===== config.mk =====
export PLATFORM = asap7
export DESIGN_NAME = ddr3_wburst_seq
export DESIGN_NICKNAME = d
export VERILOG_FILES = /design/src/rtl/ddr3_wburst_seq.sv
export SDC_FILE = /design/constraint.sdc
export NUM_CORES = 1
export LEC_CHECK = 0
export BUFFER_PORTS_ARGS = -buffer_cell BUFx2_ASAP7_75t_R
export CORE_MARGIN = 0.5
export CORE_UTILIZATION = 45
export CORNER = WC
export CTS_CLUSTER_DIAMETER = 20
export DETAILED_ROUTE_END_ITERATION = 8
export GPL_TIMING_DRIVEN = 0
export PLACE_DENSITY = 0.74
export SYNTH_ARGS = -nofsm -noshare
export SYNTH_HDL_FRONTEND = slang
export SYNTH_SLANG_ARGS = --single-unit

===== constraint.sdc =====
# times in ps, capacitances in fF
create_clock -name clk_div -period 610 [get_ports clk_div]
set_clock_uncertainty 5 [all_clocks]
set_input_delay 61 -clock clk_div [delete_from_list [all_inputs] [get_ports clk_div]]
set_output_delay 61 -clock clk_div [all_outputs]
set_load 3 [all_outputs]

===== src/rtl/ddr3_wburst_seq.sv =====
// Write-burst sequencer for one DDR3 byte lane: drives DQS/DQ serializer words for preamble, BL8 bursts and postamble.
// Optional ODT output enabled by defining DDR3_WBURST_ODT_EN.
module ddr3_wburst_seq #(
    parameter int WLAT_WIDTH = 4,
    parameter int LEN_WIDTH  = 4
) (
    input  logic                  clk_div,
    input  logic                  rst,
    input  logic                  cmd_valid,
    output logic                  cmd_ready,
    input  logic [WLAT_WIDTH-1:0] cmd_wlat,
    input  logic [LEN_WIDTH-1:0]  cmd_len,
    output logic [3:0]            dqs_din,
    output logic [3:0]            dqs_tin,
    output logic [3:0]            dq_tin,
    output logic                  data_rd,
    output logic                  busy,
    output logic                  done
`ifdef DDR3_WBURST_ODT_EN
    ,
    output logic                  odt
`endif
);

    // One counter serves both the write-latency wait and the DATA cycle count.
    localparam int CW = (LEN_WIDTH + 1 > WLAT_WIDTH) ? LEN_WIDTH + 1 : WLAT_WIDTH;

    typedef enum logic [2:0] {S_IDLE, S_WAIT, S_PRE, S_DATA, S_POST} state_t;

    state_t                r_state, w_nstate;
    logic [CW-1:0]         r_cnt, w_ncnt;
    logic [WLAT_WIDTH-1:0] r_wlat, w_nwlat;
    logic [LEN_WIDTH-1:0]  r_len, w_nlen;
    logic                  r_pend, w_npend;
    logic                  w_acc;

    logic                  r_ready, r_busy, r_done, r_rd;
    logic [3:0]            r_dqs_din, r_dqs_tin, r_dq_tin;
    logic                  w_ready, w_busy, w_done, w_rd;
    logic [3:0]            w_dqs_din, w_dqs_tin, w_dq_tin;
    logic                  r_odt, w_odt;

    assign w_acc = cmd_valid & r_ready;

    always_ff @(posedge clk_div or posedge rst) begin
        if (rst) begin
            r_state   <= S_IDLE;
            r_cnt     <= '0;
            r_wlat    <= '0;
            r_len     <= '0;
            r_pend    <= 1'b0;
            r_ready   <= 1'b0;
            r_busy    <= 1'b0;
            r_done    <= 1'b0;
            r_rd      <= 1'b0;
            r_dqs_din <= 4'b0000;
            r_dqs_tin <= 4'b1111;
            r_dq_tin  <= 4'b1111;
            r_odt     <= 1'b0;
        end else begin
            r_state   <= w_nstate;
            r_cnt     <= w_ncnt;
            r_wlat    <= w_nwlat;
            r_len     <= w_nlen;
            r_pend    <= w_npend;
            r_ready   <= w_ready;
            r_busy    <= w_busy;
            r_done    <= w_done;
            r_rd      <= w_rd;
            r_dqs_din <= w_dqs_din;
            r_dqs_tin <= w_dqs_tin;
            r_dq_tin  <= w_dq_tin;
            r_odt     <= w_odt;
        end
    end

    always_comb begin
        w_nstate = r_state;
        w_ncnt   = r_cnt;
        w_nwlat  = r_wlat;
        w_nlen   = r_len;
        w_npend  = r_pend;
        case (r_state)
            S_IDLE: begin
                w_ncnt = '0;
                if (w_acc) begin
                    w_nwlat = cmd_wlat;
                    w_nlen  = cmd_len;
                    if (cmd_wlat == '0) begin
                        w_nstate = S_PRE;
                    end else begin
                        w_nstate = S_WAIT;
                        w_ncnt   = CW'(cmd_wlat) - CW'(1);
                    end
                end
            end
            S_WAIT: begin
                if (r_cnt == '0) w_nstate = S_PRE;
                else             w_ncnt   = r_cnt - CW'(1);
            end
            S_PRE: begin
                w_nstate = S_DATA;
                w_ncnt   = CW'({r_len, 1'b1});
            end
            S_DATA: begin
                if (r_cnt != '0) begin
                    w_ncnt = r_cnt - CW'(1);
                end else if (w_acc) begin
                    w_nwlat = cmd_wlat;
                    w_nlen  = cmd_len;
                    // wlat=0 continues seamlessly; otherwise close this burst and reopen after POST
                    if (cmd_wlat == '0) begin
                        w_ncnt = CW'({cmd_len, 1'b1});
                    end else begin
                        w_nstate = S_POST;
                        w_npend  = 1'b1;
                    end
                end else begin
                    w_nstate = S_POST;
                end
            end
            S_POST: begin
                w_npend = 1'b0;
                w_ncnt  = '0;
                if (!r_pend) begin
                    w_nstate = S_IDLE;
                end else if (r_wlat == WLAT_WIDTH'(1)) begin
                    w_nstate = S_PRE;
                end else begin
                    w_nstate = S_WAIT;
                    w_ncnt   = CW'(r_wlat) - CW'(2);
                end
            end
            default: begin
                w_nstate = S_IDLE;
                w_ncnt   = '0;
            end
        endcase
    end

    // Outputs are decoded from the next state so the registered value lines up with the state it describes.
    always_comb begin
        w_ready   = 1'b0;
        w_busy    = (w_nstate != S_IDLE);
        w_done    = 1'b0;
        w_rd      = 1'b0;
        w_dqs_din = 4'b0000;
        w_dqs_tin = 4'b1111;
        w_dq_tin  = 4'b1111;
        w_odt     = 1'b0;
        case (w_nstate)
            S_IDLE: w_ready = 1'b1;
            S_PRE: begin
                w_dqs_tin = 4'b1100;
                w_odt     = 1'b1;
            end
            S_DATA: begin
                w_ready   = (w_ncnt == '0);
                w_rd      = 1'b1;
                w_dqs_din = 4'b0101;
                w_dqs_tin = 4'b0000;
                w_dq_tin  = 4'b0000;
                w_odt     = 1'b1;
            end
            S_POST: begin
                w_done    = 1'b1;
                w_dqs_tin = 4'b0011;
                w_odt     = 1'b1;
            end
            default: ;
        endcase
    end

    assign cmd_ready = r_ready;
    assign busy      = r_busy;
    assign done      = r_done;
    assign data_rd   = r_rd;
    assign dqs_din   = r_dqs_din;
    assign dqs_tin   = r_dqs_tin;
    assign dq_tin    = r_dq_tin;
`ifdef DDR3_WBURST_ODT_EN
    assign odt       = r_odt;
`else
    logic w_odt_unused;
    assign w_odt_unused = r_odt;
`endif

endmodule


==> results.json, run 1 <==
{
  "gr-usage-all-layers": 0.0821,
  "cts_setup_buffers": 0,
  "wl_per_cell_um": 1.45,
  "post-route-period-util": 0.784,
  "path_cells": "INVx1 -> OR5x1 -> OAI21x1 -> BUFx3 -> NAND2x1 -> OAI21x1",
  "nNetsFinal": 212,
  "postSynthAreaPerCell_um2": 0.143,
  "drt-total-wl_um": 363,
  "numClockSinks": 23,
  "die_h_um": 7.83,
  "p_leak_nw": 224,
  "drt_iter0_markers": 36,
  "synth_warnings": 1,
  "required_ps": 646,
  "dr.pass1.iters": 3,
  "grt_pass1_vias": 1449,
  "hold_path.class": "primary input to register",
  "cap_violations": 0,
  "clock_path_buffers": 2,
  "root_buffer": "BUFx2",
  "die_area_um2": 61.3,
  "worstPathMaxFanout": 10,
  "start_util": 0.461,
  "syn_to_final_growth_pct": 22.8,
  "finalMaxSlewViolations": 0,
  "cpMostUsedCell": "OAI21x1",
  "grt_pass1_wl_um": 622,
  "gp_congestion": 0.508,
  "cts_tree": "done",
  "seq_area_frac_synth": 0.415,
  "clock_latency_ps": 71,
  "crit_type": "register to register",
  "pin_count": 27,
  "layout.cells.non_filler": 250,
  "status": "completed",
  "synth-seq-cells": 23,
  "htree_levels": 1,
  "synth_cells": 147,
  "seqCellArea_um2": 8.72,
  "p_per_area_nw_per_um2": 8260,
  "worstMarginPinSlew_ps": 106,
  "placedCellCount": 244,
  "grt_max_degree": 24,
  "finalSetupTns_ps": 0,
  "drive_gt1_frac": 0.325,
  "setup_viol": 0,
  "hpwl_um": 298,
  "hold_viol": 0,
  "multi_input_area_um2": 10.1,
  "netlist_area_um2": 21.0,
  "yosysTopAreaCellShare": 0.415,
  "rsz0062_at_grt": "false",
  "synthTopCellsByArea": "DFFASRHQNx1 (41%), NAND2x1 (7.5%), OAI21x1 (5.0%)",
  "dieWidth_um": 7.83,
  "hold_slack_ps": 10.5,
  "num_rows": 25,
  "routed-via-count": 1518,
  "slew_headroom": 0.669,
  "route.detailed.drc": 0,
  "worstSetupStartpointType": "register",
  "numCtsBuffers": 3,
  "yosysTopAreaCell": "DFFASRHQNx1",
  "port_buffers": 24,
  "fillers": 234,
  "min_period_ps": 478,
  "endpoint_kind": "register",
  "synth_cell_types": 38,
  "path_clk_slew_ps": 56,
  "crit_arrival_ps": 514,
  "ir_drop_uv": 1340,
  "max_freq_ghz": 2.09,
  "routed_via_density": 6.07,
  "ant_nets": 0,
  "crit_slowest_cell": "DFFASRHQNx1",
  "core_um2": 45.6,
  "overflow": 0,
  "slowest_delay_ps": 134,
  "diodes": 0
}
==> synth_stat cells <==
cell type	number
DFFASRHQNx1	23
AO21x1	4
NAND3x1	3
OR5x2	1
TIELOx1	1
OA222x2	1
INVx1	23
OA31x2	1
AO31x2	1
AOI22x1	2
OR3x1	7
AND2x2	2
NAND2x1	18
AND4x1	2
TIEHIx1	1
AOI21x1	1
OA211x2	3
AO211x2	1
XOR2x2	1
XNOR2x2	2
AND5x1	3
AO221x1	2
NOR2x1	2
OA21x2	4
AOI211x1	1
OR4x1	3
AOI221x1	2
AND4x2	1
OR5x1	3
AND3x1	3
OR2x2	2
AND5x2	1
BUFx3	1
OAI21x1	9
OA33x2	1
INVx8	1
BUFx8	1
BUFx2	9
==> metal layers <==
layer  up-vias  routed length, um  global-route usage
M2         813                128               0.179
M4          17                 27              0.0126
M3          99                196               0.177
M6           0                  0                   0
M1         589                  -                   -
M7           -                  0                   0
M5           0                 11              0.0287
==> power breakdown <==
part	internal [mW]	leakage [nW]	switching [mW]	total, mW
Combinational	0.0576	165	0.0638	0.122
Clock	0.00521	3.77	0.00991	0.0151
Sequential	0.0595	54.6	0.0169	0.0764
Total	0.122	224	0.0906	0.213
==> layout by cell type, fill, tap and decap left out, drive strengths merged, types with 2 or more instances in the layout <==
cell type,synthesis,routed
OR3,7,7
TIEHI,1,23
AO221,2,2
AND2,2,2
AO21,4,4
OAI21,9,9
AOI22,2,2
BUF,11,41
INV,24,24
NAND2,18,18
DFFASRHQN,23,23
TIELO,1,2
OR5,4,4
OR2,2,2
NOR2,2,2
XNOR2,2,2
OA211,3,3
OR4,3,3
AND3,3,3
AOI221,2,2
NAND3,3,3
OA21,4,4
AND4,3,3
AND5,4,4
==> worst max-delay path: cells and delay by family, from the launching register on <==
kind            cells  cell delay, ps
simple gates        2             120
buf+inv             2             128
flops               1             134
compound gates      2              57
==> logic make-up (layout without fill, tap and decap cells) <==
logic type / Yosys count / after routing / share of synthesized area
flops: 23 / 23 / 0.415
buf+inv: 35 / 65 / 0.0985
simple gates: 51 / 51 / 0.248
xor+xnor: 3 / 3 / 0.0229
compound gates: 33 / 33 / 0.212
other cells: 2 / 25 / 0.00416
==> state kept, by name, indices dropped and copies added, names as in the netlist <==
name	cells
busy	1
cmd_ready	1
dq_tin	1
dqs_din	1
dqs_tin	2
r_cnt	5
r_len	4
r_pend	1
r_state	3
r_wlat	4
==> worst paths after layout <==
| check | startpoint | end | slack [ps] | cells past startpoint |
|---|---|---|---|---|
| worst max-delay path | r_state[1]$_DFF_PP0_ | r_wlat[2]$_DFFE_PP0P_ | 132 | 6 |
| max in group asynchronous | rst | dq_tin[2]$_DFF_PP1_ | 484 | 4 |
| worst max register to register | r_state[1]$_DFF_PP0_ | r_wlat[2]$_DFFE_PP0P_ | 132 | 6 |
| worst min register to register | r_len[3]$_DFFE_PP0P_ | r_len[3]$_DFFE_PP0P_ | 77 | 1 |
| worst min-delay path | cmd_len[3] | r_len[3]$_DFFE_PP0P_ | 10 | 3 |
| min in group asynchronous | rst | r_state[1]$_DFF_PP0_ | 15 | 3 |
==> what timing repair did <==
item,in CTS,in global routing
hold buffers,0,1
endpoints found under the hold margin,0,8
gates resized for setup,0,0
==> layout make-up <==
type / count / share of cell area
multi-input combinational: 87 / 0.393
sequential: 23 / 0.338
timing repair buffer: 26 / 0.0785
tap: 50 / 0.0565
inverter: 24 / 0.0452
tie: 25 / 0.0424
buffer: 11 / 0.0356
clock buffer: 4 / 0.0113
==> stage by stage <==
step           area (um^2)  worst slack, ps  power [mW]  utilization
2_1_floorplan         22.0              180       0.176            -
3_3_place_gp          25.2              144       0.197        0.554
3_5_place_dp          25.2              143       0.199        0.554
4_1_cts               25.5              135       0.213        0.560
5_1_grt               25.8              114       0.221        0.566
6_report              25.8              132       0.213        0.566
Power figures use the tool's default switching activity.
==> inputs of run 2 (changes only) <==
- PLACE_DENSITY: 0.74 -> 0.77
- clock period: 610 -> 415 ps (I/O delays scaled with it)
==> results.json, run 2 (synthesized netlist as in run 1, its figures left out) <==
{
  "clock_latency_ps": 71,
  "largest-register": "r_cnt",
  "syn_to_final_growth_pct": 30.7,
  "pin_count": 27,
  "numClockSinks": 23,
  "m3_usage": 0.190,
  "start_util": 0.461,
  "layout_common_cells": "BUFx2 (56), DFFASRHQNx1 (23), TIEHIx1 (23)",
  "die_h_um": 7.83,
  "mostFrequentLayoutCell": "BUFx2",
  "grt_pass1_wl_um": 627,
  "fillers": 259,
  "wl_per_cell_um": 1.47,
  "endpoint_kind": "register",
  "max_freq_ghz": 2.42,
  "use_m2": 0.178,
  "num_rows": 25,
  "overflow": 0,
  "hold_viol": 0,
  "htree_levels": 1,
  "min_path_cells": 4,
  "clock_path_buffers": 2,
  "critPathTopFamily": "compound AO/OA/AOI/OAI gates",
  "slew_headroom": 0.686,
  "finalMaxSlewViolations": 0,
  "rsz0062_at_grt": "true",
  "drt_iter0_markers": 21,
  "clockPowerShare": 0.067,
  "crit_slowest_cell": "DFFASRHQNx1",
  "grt_busiest_layer": "M3",
  "grtUsagem4": 0.0147,
  "reg2regPathDepth": 5,
  "path_clk_slew_ps": 59,
  "worstPathMaxFanout": 4,
  "path_cells": "AND2x4 -> OA211x2 -> AOI221x1 -> AND5x1 -> AO31x2",
  "worstSetupStartpointType": "register",
  "hpwl_um": 295,
  "drt-total-wl_um": 398,
  "cp.depth": 5,
  "hold_path.class": "primary input to register",
  "place_area_um2": 25.3,
  "crit_arrival_ps": 453,
  "drive_gt1_frac": 0.398,
  "p_sw_frac": 0.418,
  "setup_viol": 0,
  "ir_drop_uv": 2290,
  "grt_max_degree": 24,
  "largest_reg_flops": 5,
  "die_area_um2": 61.3,
  "gp_congestion": 0.482,
  "status": "completed",
  "numCtsBuffers": 3,
  "worstMarginPinSlew_ps": 101,
  "p_seq_frac": 0.325,
  "cellInternalPower_mw": 0.195,
  "core_um2": 45.6,
  "p_per_area_nw_per_um2": 12200,
  "crit_type": "register to register",
  "cts_tree": "done",
  "port_buffers": 24,
  "stdcell_area_um2": 27.5,
  "dr.pass1.iters": 3,
  "route.detailed.drc": 0,
  "diodes": 0,
  "routed-via-count": 1598,
  "largestRegisters": "r_cnt: 5 flops, r_len: 4 flops, r_wlat: 4 flops",
  "nNetsFinal": 233,
  "gr-usage-all-layers": 0.0832,
  "p_comb_frac": 0.608,
  "cap_violations": 0,
  "finalWorstSetupSlack_ps": 1.55,
  "required_ps": 455,
  "post-route-period-util": 0.996,
  "cp_num_buf_inv": 0,
  "root_buffer": "BUFx2",
  "ant_nets": 0,
  "slowest_delay_ps": 129,
  "dp_worst_setup_slack_ps": -38.5,
  "power.switching_mw": 0.140,
  "grt_pass1_vias": 1470,
  "p_leak_nw": 254,
  "dieWidth_um": 7.83,
  "min_period_ps": 413,
  "routed_via_density": 5.90
}
[run 2: cell count changes in the layout (fill, tap and decap cells not counted), sizes merged]
| cell | before | now |
|---|---|---|
| BUF | 41 | 62 |
[run 2: power by group through the flow]
| stage | logic (mW) | registers (mW) | clock network [mW] |
|---|---|---|---|
| after floorplan | 0.148 | 0.111 | 0 |
| after global placement | 0.176 | 0.114 | 0 |
| after detailed placement | 0.178 | 0.115 | 0 |
| after CTS | 0.198 | 0.109 | 0.0229 |
| after global routing | 0.212 | 0.110 | 0.0241 |
| final | 0.204 | 0.109 | 0.0224 |
[run 2: metal layers]
layer,vias to the layer above,wire length [um]
M1,631,-
M2,856,137
M3,97,222
M4,14,31
M5,0,7
M6,0,0
M7,-,0
[run 2: cell type report]
cell class                 count  area [um^2]  share of cell area
buffer                        11        0.977              0.0356
multi-input combinational     87         10.2               0.371
sequential                    23         8.72               0.317
tap                           50         1.46              0.0531
inverter                      24         1.20              0.0435
timing repair buffer          47         3.54               0.129
clock buffer                   4        0.292              0.0106
tie                           25         1.09              0.0398
[run 2: tightest hold or removal path: cells and delay by family]
family	cells	cell delay [ps]
buf+inv	2	40
compound gates	1	23
simple gates	1	14
[run 2: through the flow]
stage | hold WS, ps | cells | util | setup TNS, ps | total power, mW
after floorplan | 45.9 | 170 | - | 0 | 0.259
after global placement | 77.5 | 244 | 0.555 | -195 | 0.291
after detailed placement | 77.8 | 244 | 0.555 | -212 | 0.293
after CTS | 8.50 | 264 | 0.590 | 0 | 0.330
after global routing | 6.78 | 271 | 0.603 | -2.60 | 0.346
final | 9.75 | 271 | 0.603 | 0 | 0.335
[run 2: path summary, 6_finish.rpt]
| path | start | endpoint | slack (ps) |
|---|---|---|---|
| max in group asynchronous | rst | dq_tin[2]$_DFF_PP1_ | 283 |
| worst max register to register | r_state[1]$_DFF_PP0_ | cmd_ready$_DFF_PP0_ | 2 |
| min in group asynchronous | rst | r_state[1]$_DFF_PP0_ | 23 |
| worst min register to register | r_len[3]$_DFFE_PP0P_ | r_len[3]$_DFFE_PP0P_ | 76 |
| worst max-delay path | r_state[1]$_DFF_PP0_ | cmd_ready$_DFF_PP0_ | 2 |
| worst min-delay path | cmd_len[0] | r_len[0]$_DFFE_PP0P_ | 10 |
[run 2: timing repair]
item / CTS / global route
endpoints found under the hold margin: 5 / 9
endpoints found under the setup margin: 6 / 2
gates resized for setup: 3 / 0
pin swaps: 2 / 4
setup buffers: 11 / 4
hold buffers: 5 / 2
==> inputs of run 3 (changes only) <==
- CORE_UTILIZATION: 45 -> 51
- PLACE_DENSITY: 0.77 -> 0.84
==> results.json, run 3 (synthesized netlist as in run 1, its figures left out) <==
{
  "status": "finished, violations left",
  "violations": "setup timing",
  "layout_common_cells": "BUFx2 (56), DFFASRHQNx1 (23), TIEHIx1 (23)",
  "clock_latency_ps": 73,
  "fin_total_pwr_mw": 0.348,
  "worstSetupStartpointType": "register",
  "die_area_um2": 55.0,
  "largest-register": "r_cnt",
  "cts_tree": "done",
  "slew_headroom": 0.693,
  "finalMaxSlewViolations": 0,
  "overflow": 0,
  "crit_arrival_ps": 462,
  "drt_iter0_markers": 33,
  "max_freq_ghz": 2.39,
  "diodes": 0,
  "mostFrequentLayoutCell": "BUFx2",
  "dp_worst_setup_slack_ps": -29.1,
  "dr_wl_m4_um": 41,
  "finalWorstSetupSlack_ps": -4.28,
  "endpoint_kind": "register",
  "wl_per_cell_um": 1.58,
  "wl_m3_um": 239,
  "worstMarginPinSlew_ps": 98.2,
  "root_buffer": "BUFx2",
  "route.detailed.drc": 0,
  "gp_congestion": 0.497,
  "routed_via_density": 6.25,
  "placedCellCount": 240,
  "gr-usage-all-layers": 0.0939,
  "grt_max_degree": 24,
  "largestRegisters": "r_cnt: 5 flops, r_len: 4 flops, r_wlat: 4 flops",
  "drt-total-wl_um": 427,
  "dr.pass1.iters": 3,
  "hold_path.class": "primary input to register",
  "port_buffers": 24,
  "drive_gt1_frac": 0.420,
  "finalSetupTns_ps": -5.67,
  "syn_to_final_growth_pct": 32.6,
  "numClockSinks": 23,
  "clock_path_buffers": 2,
  "num_rows": 23,
  "nNetsFinal": 236,
  "setup_viol": 3,
  "core_um2": 39.6,
  "required_ps": 457,
  "path_clk_slew_ps": 58,
  "htree_levels": 1,
  "rsz0062_at_grt": "true",
  "crit_type": "register to register",
  "p_per_area_nw_per_um2": 12500,
  "pin_count": 27,
  "hold_slack_ps": 6.40,
  "grt_pass1_vias": 1546,
  "dieWidth_um": 7.42,
  "largest_reg_flops": 5,
  "p_leak_nw": 258,
  "worstPathMaxFanout": 6,
  "hpwl_um": 300,
  "post-route-period-util": 1.01,
  "ir_drop_uv": 4400,
  "routedLengthm2_um": 133,
  "die_h_um": 7.42,
  "routed-via-count": 1687,
  "start_util": 0.531,
  "ant_nets": 0,
  "min_period_ps": 419,
  "layout.cells.non_filler": 270,
  "grt_pass1_wl_um": 669,
  "hold_viol": 0,
  "cap_violations": 0,
  "numCtsBuffers": 3
}
run 3: cell count changes in the layout (fill, tap and decap cells not counted):
cell and change:
AND5x2 +1, NAND2x1 -1, AND3x2 +1, BUFx3 +3, AND3x1 -1, AND5x1 -1
NAND2x2 +1
run 3: metal layers:
metal / part of all wire / GRT usage / vias to the layer above
M1: - / - / 637
M2: 0.31 / 0.185 / 896
M3: 0.56 / 0.217 / 135
M4: 0.096 / 0.0199 / 19
M5: 0.030 / 0.0311 / 0
M6: 0 / 0 / 0
M7: 0 / 0 / -
run 3: cell type report:
cell class | instances | area, um^2
buffer | 11 | 0.977
tap | 46 | 1.34
timing repair buffer | 50 | 3.81
fill | 204 | 11.7
sequential | 23 | 8.72
multi-input combinational | 87 | 10.4
inverter | 24 | 1.20
tie | 25 | 1.09
clock buffer | 4 | 0.292
run 3: power breakdown:
part           internal, mW  switching [mW]
Clock               0.00766          0.0150
Sequential           0.0874          0.0228
Combinational         0.107           0.108
run 3: through the flow:
stage / utilization / cell area, um^2
after floorplan: - / 22.1
after global placement: 0.636 / 25.2
after detailed placement: 0.636 / 25.2
after CTS: 0.682 / 27.0
after global routing: 0.704 / 27.9
final: 0.704 / 27.9
run 3: critical path: stages (launching register included):
cell and delay, ps:
DFFASRHQNx1 135, AND2x4 51, OA211x2 66, AOI221x1 36
AND5x1 65, AO31x2 33
run 3: worst paths after layout:
| path | slack [ps] | depth (start not counted) | endpoint | from |
|---|---|---|---|---|
| max | -4 | 5 | cmd_ready$_DFF_PP0_ | r_state[1]$_DFF_PP0_ |
| min | 6 | 4 | r_len[1]$_DFFE_PP0P_ | cmd_len[1] |
| max reg2reg | -4 | 5 | cmd_ready$_DFF_PP0_ | r_state[1]$_DFF_PP0_ |
| min reg2reg | 78 | 1 | r_len[3]$_DFFE_PP0P_ | r_len[3]$_DFFE_PP0P_ |
| max in group asynchronous | 287 | 5 | dq_tin[2]$_DFF_PP1_ | rst |
| min in group asynchronous | 19 | 4 | r_state[2]$_DFF_PP0_ | rst |
run 3: what timing repair did:
| item | CTS | global route |
|---|---|---|
| hold endpoints to repair | 5 | 9 |
| setup buffers | 14 | 4 |
| pin swaps | 2 | 6 |
| endpoints found under the setup margin | 6 | 11 |
| hold buffers | 5 | 2 |
| resized for setup | 3 | 6 |
